## src/rtl/mul_seq_ctrl_if.sv

```systemverilog
// mul_seq_ctrl_if: valid/ready bundle between the producer/consumer and mul_seq_ctrl.
//
// Signals:
//   in_valid  - producer has an operand
//   in_a      - operand a (A_W bits)
//   in_ready  - sequencer can take an operand (IDLE only)
//   out_valid - result valid, held until accepted
//   out_ready - consumer accepts the result
//   out_b     - registered intermediate b = 2*a (B_W bits)
//   out_c     - registered result c = b*a (C_W bits)
//   out_ovf   - b or c lost significant bits for this operation
//
// Modports: master = producer/consumer side, slave = sequencer side.
interface mul_seq_ctrl_if #(
    parameter int A_W = 3,
    parameter int B_W = 6,
    parameter int C_W = 6
) ();
    logic           in_valid;
    logic [A_W-1:0] in_a;
    logic           in_ready;
    logic           out_valid;
    logic           out_ready;
    logic [B_W-1:0] out_b;
    logic [C_W-1:0] out_c;
    logic           out_ovf;

    modport master (
        output in_valid, in_a, out_ready,
        input  in_ready, out_valid, out_b, out_c, out_ovf
    );

    modport slave (
        input  in_valid, in_a, out_ready,
        output in_ready, out_valid, out_b, out_c, out_ovf
    );
endinterface

```

## src/rtl/mul_seq_ctrl.sv

```systemverilog
// mul_seq_ctrl: multi-cycle sequencer for the two-step scaling datapath.
// Computes b = 2*a (DOUBLE), then c = b*a (MULT), one register update per step,
// and holds the result in HOLD until the consumer accepts it.
//
// Build option: define MUL_SEQ_SAT_EN to saturate c to all ones on overflow;
// otherwise c wraps modulo 2^C_W. out_ovf is the same in both builds.
//
// Ports:
//   clk    - rising-edge clock
//   rst_n  - asynchronous active-low reset
//   clr    - synchronous abort to IDLE (drops out_valid, counter kept)
//   bus    - mul_seq_ctrl_if.slave handshake/data bundle
//   busy   - state != IDLE
//   op_cnt - count of accepted results, wraps silently
module mul_seq_ctrl #(
    parameter int A_W   = 3,
    parameter int B_W   = 6,
    parameter int C_W   = 6,
    parameter int CNT_W = 8
) (
    input  logic             clk,
    input  logic             rst_n,
    input  logic             clr,
    mul_seq_ctrl_if.slave    bus,
    output logic             busy,
    output logic [CNT_W-1:0] op_cnt
);
    localparam logic [1:0] IDLE   = 2'd0;
    localparam logic [1:0] DOUBLE = 2'd1;
    localparam logic [1:0] MULT   = 2'd2;
    localparam logic [1:0] HOLD   = 2'd3;

    localparam int P_W = B_W + A_W;

    logic [1:0]       state_q, state_d;
    logic [A_W-1:0]   a_q, a_d;
    logic [B_W-1:0]   b_q, b_d;
    logic [C_W-1:0]   c_q, c_d;
    logic             ovf_q, ovf_d;
    logic             valid_q, valid_d;
    logic [CNT_W-1:0] cnt_q, cnt_d;

    logic [A_W:0]     dbl_full;
    logic             dbl_ovf;
    logic [P_W-1:0]   prod;
    logic             prod_ovf;
    logic [C_W-1:0]   c_next;

    // Full-width arithmetic; truncation and overflow detection happen afterwards.
    always_comb begin
        dbl_full = {a_q, 1'b0};
        dbl_ovf  = (dbl_full >> B_W) != '0;
        prod     = P_W'(b_q) * P_W'(a_q);
        prod_ovf = (prod >> C_W) != '0;
`ifdef MUL_SEQ_SAT_EN
        c_next   = prod_ovf ? '1 : C_W'(prod);
`else
        c_next   = C_W'(prod);
`endif
    end

    always_comb begin
        state_d = state_q;
        a_d     = a_q;
        b_d     = b_q;
        c_d     = c_q;
        ovf_d   = ovf_q;
        valid_d = valid_q;
        cnt_d   = cnt_q;

        case (state_q)
            IDLE: begin
                if (bus.in_valid) begin
                    a_d     = bus.in_a;
                    ovf_d   = 1'b0;
                    state_d = DOUBLE;
                end
            end
            DOUBLE: begin
                b_d     = B_W'(dbl_full);
                ovf_d   = ovf_q | dbl_ovf;
                state_d = MULT;
            end
            MULT: begin
                c_d     = c_next;
                ovf_d   = ovf_q | prod_ovf;
                valid_d = 1'b1;
                state_d = HOLD;
            end
            HOLD: begin
                if (bus.out_ready) begin
                    valid_d = 1'b0;
                    cnt_d   = cnt_q + CNT_W'(1);
                    state_d = IDLE;
                end
            end
            default: state_d = IDLE;
        endcase

        // Abort wins over everything, including a same-cycle handshake.
        if (clr) begin
            state_d = IDLE;
            valid_d = 1'b0;
            a_d     = a_q;
            b_d     = b_q;
            c_d     = c_q;
            ovf_d   = ovf_q;
            cnt_d   = cnt_q;
        end
    end

    always_ff @(posedge clk or negedge rst_n) begin
        if (!rst_n) begin
            state_q <= IDLE;
            a_q     <= '0;
            b_q     <= '0;
            c_q     <= '0;
            ovf_q   <= 1'b0;
            valid_q <= 1'b0;
            cnt_q   <= '0;
        end else begin
            state_q <= state_d;
            a_q     <= a_d;
            b_q     <= b_d;
            c_q     <= c_d;
            ovf_q   <= ovf_d;
            valid_q <= valid_d;
            cnt_q   <= cnt_d;
        end
    end

    assign bus.in_ready  = (state_q == IDLE);
    assign busy          = (state_q != IDLE);
    assign bus.out_valid = valid_q;
    assign bus.out_b     = b_q;
    assign bus.out_c     = c_q;
    assign bus.out_ovf   = ovf_q;
    assign op_cnt        = cnt_q;
endmodule

```

## src/flat_wrapper.sv

```systemverilog
// flat-port wrapper written by rule: the top's interface ports become plain ports
module mul_seq_ctrl_flat 
#(
    parameter int A_W   = 3,
    parameter int B_W   = 6,
    parameter int C_W   = 6,
    parameter int CNT_W = 8
)
  (clk, rst_n, clr, busy, op_cnt, bus_in_valid, bus_in_a, bus_out_ready, bus_in_ready, bus_out_valid, bus_out_b, bus_out_c, bus_out_ovf);
  mul_seq_ctrl_if #(.A_W(A_W), .B_W(B_W), .C_W(C_W)) bus_i ();
  input  logic clk;
  input  logic rst_n;
  input  logic clr;
  output logic busy;
  output logic [CNT_W-1:0] op_cnt;
  input wire logic [$bits(bus_i.in_valid)-1:0] bus_in_valid;
  input wire logic [$bits(bus_i.in_a)-1:0] bus_in_a;
  input wire logic [$bits(bus_i.out_ready)-1:0] bus_out_ready;
  output wire logic [$bits(bus_i.in_ready)-1:0] bus_in_ready;
  output wire logic [$bits(bus_i.out_valid)-1:0] bus_out_valid;
  output wire logic [$bits(bus_i.out_b)-1:0] bus_out_b;
  output wire logic [$bits(bus_i.out_c)-1:0] bus_out_c;
  output wire logic [$bits(bus_i.out_ovf)-1:0] bus_out_ovf;
  assign bus_i.in_valid = bus_in_valid;
  assign bus_i.in_a = bus_in_a;
  assign bus_i.out_ready = bus_out_ready;
  assign bus_in_ready = bus_i.in_ready;
  assign bus_out_valid = bus_i.out_valid;
  assign bus_out_b = bus_i.out_b;
  assign bus_out_c = bus_i.out_c;
  assign bus_out_ovf = bus_i.out_ovf;
  mul_seq_ctrl #(.A_W(A_W), .B_W(B_W), .C_W(C_W), .CNT_W(CNT_W)) u_core (.clk(clk), .rst_n(rst_n), .clr(clr), .bus(bus_i), .busy(busy), .op_cnt(op_cnt));
endmodule
```

## config.mk

```make
export PLATFORM = asap7
export DESIGN_NAME = mul_seq_ctrl_flat
export DESIGN_NICKNAME = d
export VERILOG_FILES = /design/src/rtl/mul_seq_ctrl_if.sv /design/src/rtl/mul_seq_ctrl.sv /design/src/flat_wrapper.sv
export SDC_FILE = /design/constraint.sdc
export NUM_CORES = 1
export LEC_CHECK = 0
export ABC_AREA = 0
export BUFFER_PORTS_ARGS = -buffer_cell BUFx4_ASAP7_75t_R
export CAP_MARGIN = 40
export CORE_UTILIZATION = 51
export CORNER = TC
export CTS_BUF_LIST = BUFx4_ASAP7_75t_R BUFx8_ASAP7_75t_R BUFx16f_ASAP7_75t_R
export CTS_CLUSTER_SIZE = 14
export DETAILED_ROUTE_END_ITERATION = 7
export PLACE_DENSITY = 0.78
export SYNTH_ARGS = -nofsm -noshare
export SYNTH_HDL_FRONTEND = slang
export SYNTH_SLANG_ARGS = --single-unit
```

## constraint.sdc

```tcl
# times in ps, capacitances in fF
create_clock -name clk -period 860 [get_ports clk]
set_clock_uncertainty 20 [all_clocks]
set_input_delay 172 -clock clk [delete_from_list [all_inputs] [get_ports clk]]
set_output_delay 172 -clock clk [all_outputs]
set_load 0.5 [all_outputs]
```

==> impl_summary.md, run 1 <==
Status
The flow ran to the end, and the final reports show no timing, DRC or antenna violations.

Global routing
The wire length of the first global-routing pass is 493 um. The via count of the first global-routing pass is around 1.1k. Global routing consumed, on the M3 layer, a little under an eighth of the routing resources.

The largest net degree at the start of global routing is 24. In this run the most used layer during global routing was M3. In the global route stage, M2 resource usage came out at 11.6%.

In the global route stage, overall resource usage came out at 5.82%. For this run, global-route usage on M4 was measured as 2.22%. Global routing finished with a remaining overflow of 0.

Placed design
The count of buffers added on input and output ports is 27. The placer's final routability congestion estimate is 0.487. The placed wire-length estimate is 233 um. Prior to clock tree synthesis, the placed netlist has a worst setup slack of 451 ps. The placement-stage cell area is 22.8 um^2.

Floorplanning
The total I/O pin count is 32. The initial utilization of the core area, before any placement, comes to between 50% and 60%. The die boundary width is 7.99 um.

The floorplan has 21 rows. The floorplan step defined a die boundary enclosing 63.8 um^2. The vertical extent of the die is 7.99 um. The region available for standard cell placement spans about 34 um^2.

Power
Power spread over the standard cell area amounts to between 4000 and 5000 nW/um^2. The worst ir drop on vdd is 1.45 mV. Power comes to 0.108 mW. Summed over all cells, the static leakage comes to 15.7 nW.

Worst setup path
The slowest stage of the critical path belongs to the cell DFFASRHQNx1_ASAP7_75t_R. The critical path contains buffers and inverters numbering 2 combined. The arrival time of the worst setup path is 216 ps.

The element type at the critical path start is a register. The kind of critical path is reg2out. Walking the worst path, the cells encountered are NAND2x1 > INVx1 > BUFx4.

The kind of cell with the highest combined delay along the critical path is flip-flops. For the worst setup path, the data required time is approximately 670 ps. Of all nets on the critical path, the largest fanout is 9.

The critical path capture point type is an output port. In this design, the stage delay of the slowest critical-path cell is slightly below 90 ps.

Finish
The multi-input combinational cells in the finished layout cover a total of 7.83 um^2. The number of nets in the layout is between 150 and 200. The post-route core utilization is 68.9%. The fraction of layout instances using a drive strength above 1 is 34.4%. Relative to the synthesized area, the layout overhead comes to 27.0%.

The filler cell count in the final layout is 193. The number of antenna diodes in the final layout is 0. The cell area after layout is 23.2 um^2.

Registers take 8.72 um^2.

Synthesis
Of all flip-flops after synthesis, the portion carrying an async set or reset was 100%. Synthesis instantiated 24 different standard cells from the library. The Yosys warning count is 1. After technology mapping, the gate count stands at 131. The average size of a mapped cell is 0.140 um^2.

For this run, the register share of the synthesized area comes to 47.7%. After synthesis the cells add up to approximately 18 um^2. Counting flops and latches in the post-synthesis netlist gives 23. The prevailing post-synth register cell is DFFASRHQNx1_ASAP7_75t_R.

Drt
The via count is ~1.2k. The length of routed M4 wiring is between 20 and 30 um. The count of nets left with antenna violations once routing finished came out at 0. Detailed routing placed a total of 136 um of wire on M3. Dividing the detail-routed wire length by the instance count gives 1.27 um. The detailed router put a total of 100 um of wire on M2.

The residual DRC count is 0. The final wirelength is 282 um. The first detailed-routing pass took 3 iterations.

Dividing the detail-routed via count by the number of cells gives 5.23. The number of DRC markers after the initial detailed-route iteration is 13.

Job
The count of maximum capacitance violations is 0.

CTS
The number of H-tree levels is 1. The CTS clock-pin slew for the worst setup and hold paths is 25 ps. Clock tree synthesis inserted a total of 3 buffers. The quantity of gates resized following cts is 0. The count of clock tree sinks is 23. The count of hold buffers inserted by post-cts repair is 0. The buffer levels on the longest clock path is 2. In this run the post-CTS setup repair buffer count came out at 0.

TritonCTS built the clock tree. The clock network latency to the later pin of the worst-skew pair is 53 ps. The root buffer cell chosen for the clock tree is BUFx4_ASAP7_75t_R.

Worst hold path
The min-delay analysis places its worst path in the category reg2reg.

STA
The max-slew headroom at the worst pin is 76.9%. The final critical-path setup slack is 452 ps. For the pin with the worst max-slew slack, the measured transition is approximately 74 ps. The routed design could run at a clock period as short as 408 ps. The count of pins over their slew limit was 0.

The final count of hold timing violations was 0. The setup TNS after final layout is 0 ps. Setup repair after global routing left no endpoint under its margin. The portion of the clock cycle consumed by the worst path in the final layout is 47.5%. For this run, the top clock speed supported by timing is around 2500 MHz. The setup-violating endpoint count in the final report is 0.
[worst paths after layout]
kind                                startpoint                   to  slack (ps)  cells after the start
setup / recovery             u_core.state_q[1]         bus_in_ready         452                      3
hold / removal             u_core.bus.out_c[1]  u_core.bus.out_c[1]          35                      1
setup reg to reg             u_core.state_q[0]     u_core.op_cnt[7]         561                      4
hold reg to reg            u_core.bus.out_c[1]  u_core.bus.out_c[1]          35                      1
max in group asynchronous                rst_n  u_core.bus.out_c[5]         699                      1
min in group asynchronous                rst_n     u_core.op_cnt[0]         102                      1
[cells by family (layout without fill, tap and decap cells)]
group                      Yosys count  in the layout  share of synthesized area, %
AOI/OAI and AO/OA                   20             20                          11.1
xor gates and xnor gates            10             10                          8.93
adders and majority gates            3              3                          2.55
buffers and inverters               33             57                          9.01
DFF                                 23             23                          47.7
other                                2             27                         0.478
and+or+nand+nor                     40             40                          20.3
[cells in the final DEF (no fill, tap or decap)]
cell and instances:
AND2x2_ASAP7_75t_R 5, AND3x1_ASAP7_75t_R 1, AND4x1_ASAP7_75t_R 1, AO21x1_ASAP7_75t_R 7, BUFx4_ASAP7_75t_R 30, DFFASRHQNx1_ASAP7_75t_R 23
FAx1_ASAP7_75t_R 1, INVx1_ASAP7_75t_R 26, INVx2_ASAP7_75t_R 1, MAJx2_ASAP7_75t_R 2, NAND2x1_ASAP7_75t_R 4, NOR2x1_ASAP7_75t_R 8
OA211x2_ASAP7_75t_R 2, OA21x2_ASAP7_75t_R 7, OAI21x1_ASAP7_75t_R 4, OR2x2_ASAP7_75t_R 6, OR2x6_ASAP7_75t_R 1, OR3x1_ASAP7_75t_R 9
OR4x1_ASAP7_75t_R 3, OR5x1_ASAP7_75t_R 2, TIEHIx1_ASAP7_75t_R 23, TIELOx1_ASAP7_75t_R 4, XNOR2x1_ASAP7_75t_R 2, XNOR2x2_ASAP7_75t_R 7
XOR2x2_ASAP7_75t_R 1
[through the flow]
step,hold WS (ps),std cells
floorplan,34.7,156
global placement,36.3,218
detailed placement,36.9,218
CTS,35.9,222
global route,38.5,222
finish,35.1,222
[cell type report]
cell class | count | share of cell area (%)
tap | 42 | 5.28
clock inverter | 1 | 0.251
timing repair buffer | 27 | 11.9
clock buffer | 3 | 1.32
sequential | 23 | 37.6
tie | 27 | 5.09
inverter | 26 | 4.90
multi-input combinational | 73 | 33.7
[power by group]
part | switching [mW] | leakage (nW) | internal [mW]
logic | 0.0165 | 11.4 | 0.0295
registers | 0.00797 | 3.92 | 0.0373
clock network | 0.00965 | 0.409 | 0.00666
[per-layer routing]
metal	part of all wire, %	up-vias
M7	0	-
M1	-	472
M4	9.6	21
M6	0	0
M3	48	53
M2	35	615
M5	6.4	0
[registers in the layout, summed over array words and instances (netlist names)]
signal / flops
u_core.bus.out_c: 5
u_core.bus.out_ovf: 1
u_core.bus.out_valid: 1
u_core.op_cnt: 8
u_core.bus.out_b: 3
u_core.state_q: 2
u_core.a_q: 3
[cell usage after synthesis (all sizes together), types with 2 or more instances]
cell	number	area (um^2)
BUF	7	0.510
OA211	2	0.233
AO21	7	0.612
MAJ	2	0.262
OR2	7	0.700
XNOR2	9	1.47
OR3	9	0.787
INV	26	1.14
AND2	5	0.437
OR4	3	0.306
OA21	7	0.714
NAND2	4	0.350
OR5	2	0.233
NOR2	8	0.700
DFFASRHQN	23	8.72
OAI21	4	0.467
(Power assumes the default switching activity.)
==> run 2, diff against run 1 <==
--- a/config.mk
+++ b/config.mk
@@ -8,7 +8,7 @@
 export ABC_AREA = 0
 export BUFFER_PORTS_ARGS = -buffer_cell BUFx4_ASAP7_75t_R
 export CAP_MARGIN = 40
-export CORE_UTILIZATION = 51
+export CORE_UTILIZATION = 49
 export CORNER = TC
 export CTS_BUF_LIST = BUFx4_ASAP7_75t_R BUFx8_ASAP7_75t_R BUFx16f_ASAP7_75t_R
 export CTS_CLUSTER_SIZE = 14
==> constraint.sdc (replaced) <==
# times in ps, capacitances in fF
create_clock -name clk -period 368 [get_ports clk]
set_clock_uncertainty 20 [all_clocks]
set_input_delay 73.6 -clock clk [delete_from_list [all_inputs] [get_ports clk]]
set_output_delay 73.6 -clock clk [all_outputs]
set_load 0.5 [all_outputs]
==> impl_summary.md, run 2 (same netlist as run 1, synthesis figures left out) <==
CTS
The CTS clock-pin slew for the worst setup and hold paths is 24 ps (-2 ps). The quantity of gates resized following cts is 0 (unchanged). The count of hold buffers inserted by post-cts repair is 0 (unchanged).

The number of H-tree levels is 1 (unchanged). The number of buffers inserted during clock tree synthesis is 3 (unchanged). The count of clock tree sinks was 23 (unchanged).

TritonCTS built the clock tree. The buffer levels on the longest clock path is 2 (unchanged). The number of buffers inserted by post-CTS setup repair came to 0 (unchanged). The root buffer cell is BUFx4_ASAP7_75t_R.

The clock network latency to the later pin of the worst-skew pair is 52 ps (about the same).

Status
The run finished with clean final reports.

Floorplanning
The die boundary width is 8.11 um (+1.5%). The standard cell core area came to 35.9 um^2 (+6.7%). The total I/O pin count is 32 (unchanged). The area of the die was 65.7 um^2 (+3.1%). The vertical extent of the die was 8.11 um (+1.5%). The starting utilization of the core area came to 50.9% (-3.4 points). The number of rows created at floorplan is 22 (+4.8%).

Finish
The commonest non-fill, non-tap cell in the layout is BUFx4_ASAP7_75t_R. The fraction of layout instances using a drive strength above 1 is 34.4% (unchanged). The library cells used most frequently in the layout, excluding fill and tap cells, are 31 x BUFx4_ASAP7_75t_R, 26 x INVx1_ASAP7_75t_R, 23 x DFFASRHQNx1_ASAP7_75t_R, 23 x TIEHIx1_ASAP7_75t_R, 9 x OR3x1_ASAP7_75t_R. The number of nets in the layout is 190 (unchanged). The post-synthesis to final-layout area growth is 27.5%. The flip-flop count of the largest register, all copies and words added is 8 (unchanged). The count of antenna diodes in the layout is 0 (unchanged).

The cell area after layout is 23.3 um^2 (+0.44%).

Worst setup path
On the critical path, the stage with the largest delay is an instance of DFFASRHQNx1_ASAP7_75t_R. The critical path capture point type is an output port. The startpoint of the worst register-to-register path is u_core.state_q[0]. The number of cells on the worst reg-to-reg path came to 4 (unchanged). The worst setup path is launched from a register. The arrival time of the worst setup path is 217 ps (about the same). Tracing the worst setup path back leads to its startpoint at u_core.state_q[1].

The critical path is of the reg2out type. The highest cell delay on the worst timing path is 90 ps (about the same). The maximum fanout along the worst path was 9 (unchanged). The worst register-to-register path ends at u_core.op_cnt[7].

The required time of the critical path was 274 ps (-394 ps). The critical path ends at bus_in_ready. The slack of the worst reg-to-reg path was 66 ps (-495 ps).

Traced cell by cell, the critical path runs through NAND2x1 > INVx1 > BUFx4.

STA
The transition at the pin with the smallest max-transition slack is 75.0 ps (+0.989 ps). The setup-violating endpoint count in the final report was 0 (unchanged). Setup repair after global routing left no endpoint under its margin. The setup TNS after final layout is 0 ps (unchanged). The post-route minimum period is 311 ps.

The fmax is 3220 MHz. The count of pins over their slew limit is 0 (unchanged). The final count of hold timing violations is 0 (unchanged). The max-slew headroom at the worst pin is 76.6% (-0.31 points). The portion of the clock cycle consumed by the worst path in the final layout is 84.4%.

Global routing
The residual overflow from global routing is 0 (unchanged). The total global routing track utilization was 5.91% (+0.086 points). The via count of the first global-routing pass is 1195 (+4.3%). The largest net degree at the start of global routing is 24 (unchanged).

The wire length of the first global-routing pass came to 509 um (+3.2%).

Power
The worst ir drop on vdd is 3.64 mV (+150%). The leakage power of the design was 15.8 nW (+0.43%). The power per unit of standard cell area is 10900 nW/um^2 (+140%).

Placed design
The placed wire-length estimate is 242 um (+3.7%). The count of input and output buffers is 27 (unchanged). The placer's final routability congestion estimate is 0.467 (-4.2%).

The placement-stage cell area is 22.9 um^2 (+0.26%).

Drt
The final wirelength is 296 um (+5.0%). The residual DRC count was 0 (unchanged). The via count is 1202 (+3.5%). The number of DRC markers after the initial detailed-route iteration was 43 (+30). The remaining antenna violation count after routing was 0 (unchanged). The post-detailed-route via-to-cell ratio is 5.37 (+2.6%). The number of iterations in the first detailed-routing pass is 4 (+1). The detail-routed net length per standard cell is 1.32 um (+4.0%).

Job
The count of maximum capacitance violations is 0 (unchanged).

Worst hold path
The class of the tightest hold or removal check is in2async.
==> run 2: cell types whose count changed in the layout (fill, tap and decap cells not counted), sizes merged <==
cell | before | now
BUF | 30 | 31
INV | 27 | 26
==> run 2: cell type report <==
cell class,instances,area [um^2]
Clock buffer,4,0.408
Sequential cell,23,8.72
Multi-Input combinational cell,73,7.83
Tap cell,44,1.28
Tie cell,27,1.18
Timing Repair Buffer,27,2.76
Fill cell,206,12.6
Inverter,26,1.14
==> run 2: critical path: cells and delay by family, from the launching register on <==
family	cells	cell delay, ps
flip-flops	1	90
buffers and inverters	2	38
AND/OR/NAND/NOR	1	35
==> run 2: where the power goes <==
group / total [mW] / internal, mW / leakage, nW / switching [mW]
clock: 0.0414 / 0.0196 / 0.477 / 0.0218
sequential: 0.105 / 0.0871 / 3.92 / 0.0182
combinational: 0.108 / 0.0689 / 11.4 / 0.0396
total: 0.255 / 0.176 / 15.8 / 0.0796
==> run 2: worst min path at each step <==
| stage | startpoint | endpoint | slack [ps] | cells past startpoint |
|---|---|---|---|---|
| after CTS | rst_n | u_core.bus.out_b[3] | 5 | 1 |
| final | rst_n | u_core.bus.out_c[4] | 5 | 1 |
| after floorplan | rst_n | u_core.a_q[0] | 32 | 0 |
| after global routing | rst_n | u_core.bus.out_c[2] | 5 | 1 |
| after global placement | u_core.bus.out_ovf | u_core.bus.out_ovf | 36 | 1 |
| after detailed placement | u_core.bus.out_ovf | u_core.bus.out_ovf | 37 | 1 |
==> run 2: per-layer routing <==
| metal | up-vias | wire (um) | global-route usage [%] |
|---|---|---|---|
| M6 | 0 | 0 | 0 |
| M3 | 45 | 157 | 12.6 |
| M5 | 0 | 17 | 3.01 |
| M1 | 472 | - | - |
| M2 | 663 | 108 | 11.9 |
| M7 | - | 0 | 0 |
| M4 | 22 | 12 | 1.31 |
==> run 2: through the flow <==
| stage | cells | hold WS [ps] | worst slack, ps | power [mW] | utilization (%) |
|---|---|---|---|---|---|
| 3_3_place_gp | 220 | 36.4 | 59.7 | 0.215 | 63.8 |
| 5_1_grt | 224 | 5.12 | 49.2 | 0.264 | 64.9 |
| 4_1_cts | 224 | 5.46 | 57.1 | 0.257 | 64.9 |
| 2_1_floorplan | 156 | 32.4 | 77.4 | 0.179 | - |
| 3_5_place_dp | 220 | 36.6 | 55.1 | 0.217 | 63.8 |
| 6_report | 224 | 4.76 | 57.4 | 0.255 | 64.9 |
==> run 3, diff against run 2 <==
--- a/config.mk
+++ b/config.mk
@@ -5,15 +5,15 @@
 export SDC_FILE = /design/constraint.sdc
 export NUM_CORES = 1
 export LEC_CHECK = 0
-export ABC_AREA = 0
+export ABC_AREA = 1
 export BUFFER_PORTS_ARGS = -buffer_cell BUFx4_ASAP7_75t_R
 export CAP_MARGIN = 40
-export CORE_UTILIZATION = 49
+export CORE_UTILIZATION = 51
 export CORNER = TC
 export CTS_BUF_LIST = BUFx4_ASAP7_75t_R BUFx8_ASAP7_75t_R BUFx16f_ASAP7_75t_R
 export CTS_CLUSTER_SIZE = 14
 export DETAILED_ROUTE_END_ITERATION = 7
-export PLACE_DENSITY = 0.78
+export PLACE_DENSITY = 0.77
 export SYNTH_ARGS = -nofsm -noshare
 export SYNTH_HDL_FRONTEND = slang
 export SYNTH_SLANG_ARGS = --single-unit
==> constraint.sdc (replaced) <==
# times in ps, capacitances in fF
create_clock -name clk -period 290 [get_ports clk]
set_clock_uncertainty 20 [all_clocks]
set_input_delay 58 -clock clk [delete_from_list [all_inputs] [get_ports clk]]
set_output_delay 58 -clock clk [all_outputs]
set_load 0.5 [all_outputs]
==> impl_summary.md, run 3 <==
Worst setup path
The cell class contributing the biggest share of worst-path delay is XOR/XNOR gates. The slack of the worst reg-to-reg path is 1 ps (-65 ps). The maximum fanout along the worst path is 2 (-7). The standard cell with the maximum stage delay on the critical path is DFFASRHQNx1_ASAP7_75t_R. The critical path capture point type is a register. The capturing point of the worst reg2reg path is u_core.bus.out_c[5]. The number of cells on the worst reg-to-reg path is 8 (+4). The combined buffer and inverter count along the critical path is 1 (-1). In this run the critical register-to-register path is launched from u_core.bus.out_b[1]. The cell repeated most along the worst path is XNOR2x2_ASAP7_75t_R. The arrival time of the worst setup path came to 319 ps (+102 ps). STA classifies the critical path startpoint as a register.

The highest cell delay on the worst timing path is 65 ps (-25 ps). The setup path with the least slack is of type reg2reg. Walking the worst path, the cells encountered are NOR2x1 > XOR2x2 > XNOR2x2 > INVx2 > NAND2x1 > FAx1 > XNOR2x2 > AO21x1. The required time of the critical path is 320 ps (+46 ps).

Global routing
The residual overflow from global routing is 0 (unchanged). The total global routing track utilization was 6.03% (+0.12 points). The via count of the first global-routing pass came to 1278 (+6.9%). The largest net degree at the start of global routing is 24 (unchanged). The wire length of the first global-routing pass was 520 um (+2.2%).

Finish
The post-synthesis to final-layout area growth is 30.8%. The count of non-filler cells in the finished layout is 246 (+9.8%). The flip-flop count of the largest register, all copies and words added is 8 (unchanged).

The library cells used most frequently in the layout, excluding fill and tap cells, are 30 x BUFx4_ASAP7_75t_R, 29 x INVx1_ASAP7_75t_R, 23 x DFFASRHQNx1_ASAP7_75t_R, 23 x TIEHIx1_ASAP7_75t_R. The fraction of layout instances using a drive strength above 1 is 33.7% (-0.78 points). The number of nets in the layout is 212 (+12%).

The count of antenna diodes in the layout is 0 (unchanged). The commonest non-fill, non-tap cell in the layout is BUFx4_ASAP7_75t_R.

Worst hold path
The path class of the tightest hold or removal check is in2async.

Synthesis
The average size of a mapped cell is 0.138 um^2 (-1.5%). The register bit count reported by yosys is 23 (unchanged). The share of the yosys chip area belonging to registers is 45.0% (-2.7 points). Of all cell types, the one taking the most synthesized area is DFFASRHQNx1_ASAP7_75t_R. Sorting the synthesized cells by how often they occur yields 30 x INVx1_ASAP7_75t_R, 23 x DFFASRHQNx1_ASAP7_75t_R, 14 x NAND2x1_ASAP7_75t_R, 14 x NOR2x1_ASAP7_75t_R, 10 x AO21x1_ASAP7_75t_R. The area fraction in compound gates after synthesis is 11.0% (-0.11 points).

The async set-reset flop share out of synthesis was 100% (unchanged). The adder-cell share of the synthesized area was 1.73% (-0.82 points). The post-synthesis cell type count is 29 (+21%). The Yosys warning count is 1 (unchanged). The area share of and/or/nand/nor cells after synthesis is 22.9% (+2.6 points).

Ranked by total cell area, the synthesized netlist is headed by DFFASRHQNx1_ASAP7_75t_R 45%, INVx1_ASAP7_75t_R 6.8%, NAND2x1_ASAP7_75t_R 6.3%. The synthesized area was 19.4 um^2 (+6.1%). The prevailing post-synth register cell is DFFASRHQNx1_ASAP7_75t_R. The main combinational cell family by area after synthesis is simple AND/OR/NAND/NOR gates. The share of the synthesized netlist area taken by xor and xnor gates is 9.17% (+0.24 points). The area share of the leading cell type in the synthesized netlist was 45.0% (-2.7 points). The synthesized instance count is 141 (+7.6%).

Yosys instantiated no cell more often than INVx1_ASAP7_75t_R.

CTS
The clock network latency to the later pin of the worst-skew pair is 54 ps (about the same). TritonCTS built the clock tree. In this run the clock root is driven by a BUFx4_ASAP7_75t_R. The count of clock tree sinks is 23 (unchanged).

The number of H-tree levels is 1 (unchanged). The CTS clock-pin slew for the worst setup and hold paths is 27 ps (+3 ps). The buffer levels on the longest clock path was 2 (unchanged). The number of buffers inserted during clock tree synthesis is 3 (unchanged).

Drt
The remaining antenna violation count after routing came to 0 (unchanged). Routed signal wires occupy layers up through M5. The number of iterations in the first detailed-routing pass came to 2 (-2).

The wire length on M2 is 102 um (-5.6%). The post-detailed-route via-to-cell ratio is 5.06 (-5.7%). The number of DRC markers after the initial detailed-route iteration came to 17 (-60%). The detail-routed net length per standard cell was 1.24 um (-5.9%). The via count is 1245 (+3.6%). The residual DRC count is 0 (unchanged). The M3 wire length is 167 um (+6.4%).

The final wirelength is 306 um (+3.4%). The length of routed M4 wiring is 19 um (+58%).

STA
Setup repair after global routing could not meet its margin everywhere. The count of pins over their slew limit is 0 (unchanged). The worst path in the final design needs a cycle of 289 ps, including I/O delays and setup.

The transition at the pin with the smallest max-transition slack is 65.7 ps (-9.32 ps). The fmax is 3460 MHz. The max-slew headroom at the worst pin is 79.5% (+2.9 points). The setup-violating endpoint count in the final report came to 0 (unchanged). After layout, the worst path uses between 90% and 100% of the clock period. The final critical-path setup slack is 1.10 ps (-56.3 ps). The final count of hold timing violations was 0 (unchanged).

Status
The flow ran to the end, and the final reports show no timing, DRC or antenna violations.

Job
The count of maximum capacitance violations is 0 (unchanged).

Power
The worst ir drop on vdd is 5.70 mV (+57%). The power per unit of standard cell area is 17600 nW/um^2 (+61%). The leakage power of the design came to 18.7 nW (+18%).

Floorplanning
The area of the die came to 66.7 um^2 (+1.4%). The die boundary width is 8.17 um (+0.72%). The number of rows created at floorplan is 22 (unchanged).

The total I/O pin count was 32 (unchanged). The starting utilization of the core area is 53.5% (+2.6 points). The vertical extent of the die is 8.17 um (+0.72%). The standard cell core area is 36.2 um^2 (+0.89%).

Placed design
The number of instances in the placed design came to 238 (+8.2%). The count of input and output buffers came to 27 (unchanged). The placer's final routability congestion estimate was 0.476 (+1.9%). The pre-CTS setup slack was 2.54 ps (-52.6 ps). The placed wire-length estimate is 257 um (+6.4%).
==> run 3: cell count changes after synthesis, sizes merged, moves of 3 or more <==
cell and change:
NAND2 +11, XNOR2 -6, NOR2 +8, AND3 +4
OR2 -7, INV +6, OR4 -3, XOR2 +7
OR3 -6, AO21 +3
==> run 3: area by class of cell <==
cell class | count | area [um^2]
flip-flops and latches | 23 | 8.72
well taps | 44 | 1.28
tie cells | 27 | 1.18
clock buffers | 3 | 0.306
multi-input cells | 79 | 8.68
inverters | 32 | 1.49
fillers | 194 | 10.9
clock inverters | 1 | 0.0875
repair buffers | 37 | 3.62
==> run 3: metrics by stage <==
step	utilization [%]	total power [mW]	TNS (ps)	instance area (um^2)	hold WS (ps)
after CTS	69.7	0.442	0	25.3	3.02
after detailed placement	67.9	0.387	0	24.6	49.0
after floorplan	-	0.313	-14.9	20.5	16.8
final	70.0	0.445	0	25.4	1.65
after global routing	70.0	0.462	-4.88	25.4	2.71
after global placement	67.9	0.384	0	24.6	48.5
==> run 3: timing repair <==
| item | CTS | global route |
|---|---|---|
| setup buffers | 2 | 1 |
| gates resized for setup | 0 | 0 |
| pin swaps | 1 | 5 |
| hold endpoints to repair | 23 | 0 |
| hold buffers | 1 | 0 |
| setup endpoints to repair | 3 | 1 |
| gates cloned | 0 | 0 |
==> run 3: cell families after synthesis <==
kind of cell | count (synthesis)
simple gates | 45
fa+ha+maj | 2
other cells | 2
buf+inv | 37
compound gates | 21
xor+xnor | 11
flops | 23
==> run 3: metal layers <==
layer / GRT usage, % / vias to the layer above
M1: - / 509
M7: 0 / -
M6: 0 / 0
M5: 2.60 / 0
M3: 14.1 / 48
M4: 2.04 / 19
M2: 10.6 / 669
==> run 3: worst max-delay path by stage <==
stage,startpoint,endpoint,cells past startpoint
final,u_core.bus.out_b[1],u_core.bus.out_c[5],8
after global routing,u_core.bus.out_b[1],u_core.bus.out_c[5],8
after CTS,u_core.bus.out_b[2],u_core.bus.out_c[5],8
after detailed placement,u_core.a_q[2],u_core.bus.out_c[5],8
after global placement,u_core.a_q[2],u_core.bus.out_c[5],8
after floorplan,u_core.a_q[2],u_core.bus.out_c[5],8
==> run 3: where the power goes <==
| group | total [mW] | leakage, nW | internal [mW] | switching (mW) |
|---|---|---|---|---|
| logic | 0.249 | 14.3 | 0.143 | 0.105 |
| clock network | 0.0512 | 0.460 | 0.0206 | 0.0307 |
| registers | 0.145 | 3.95 | 0.122 | 0.0232 |
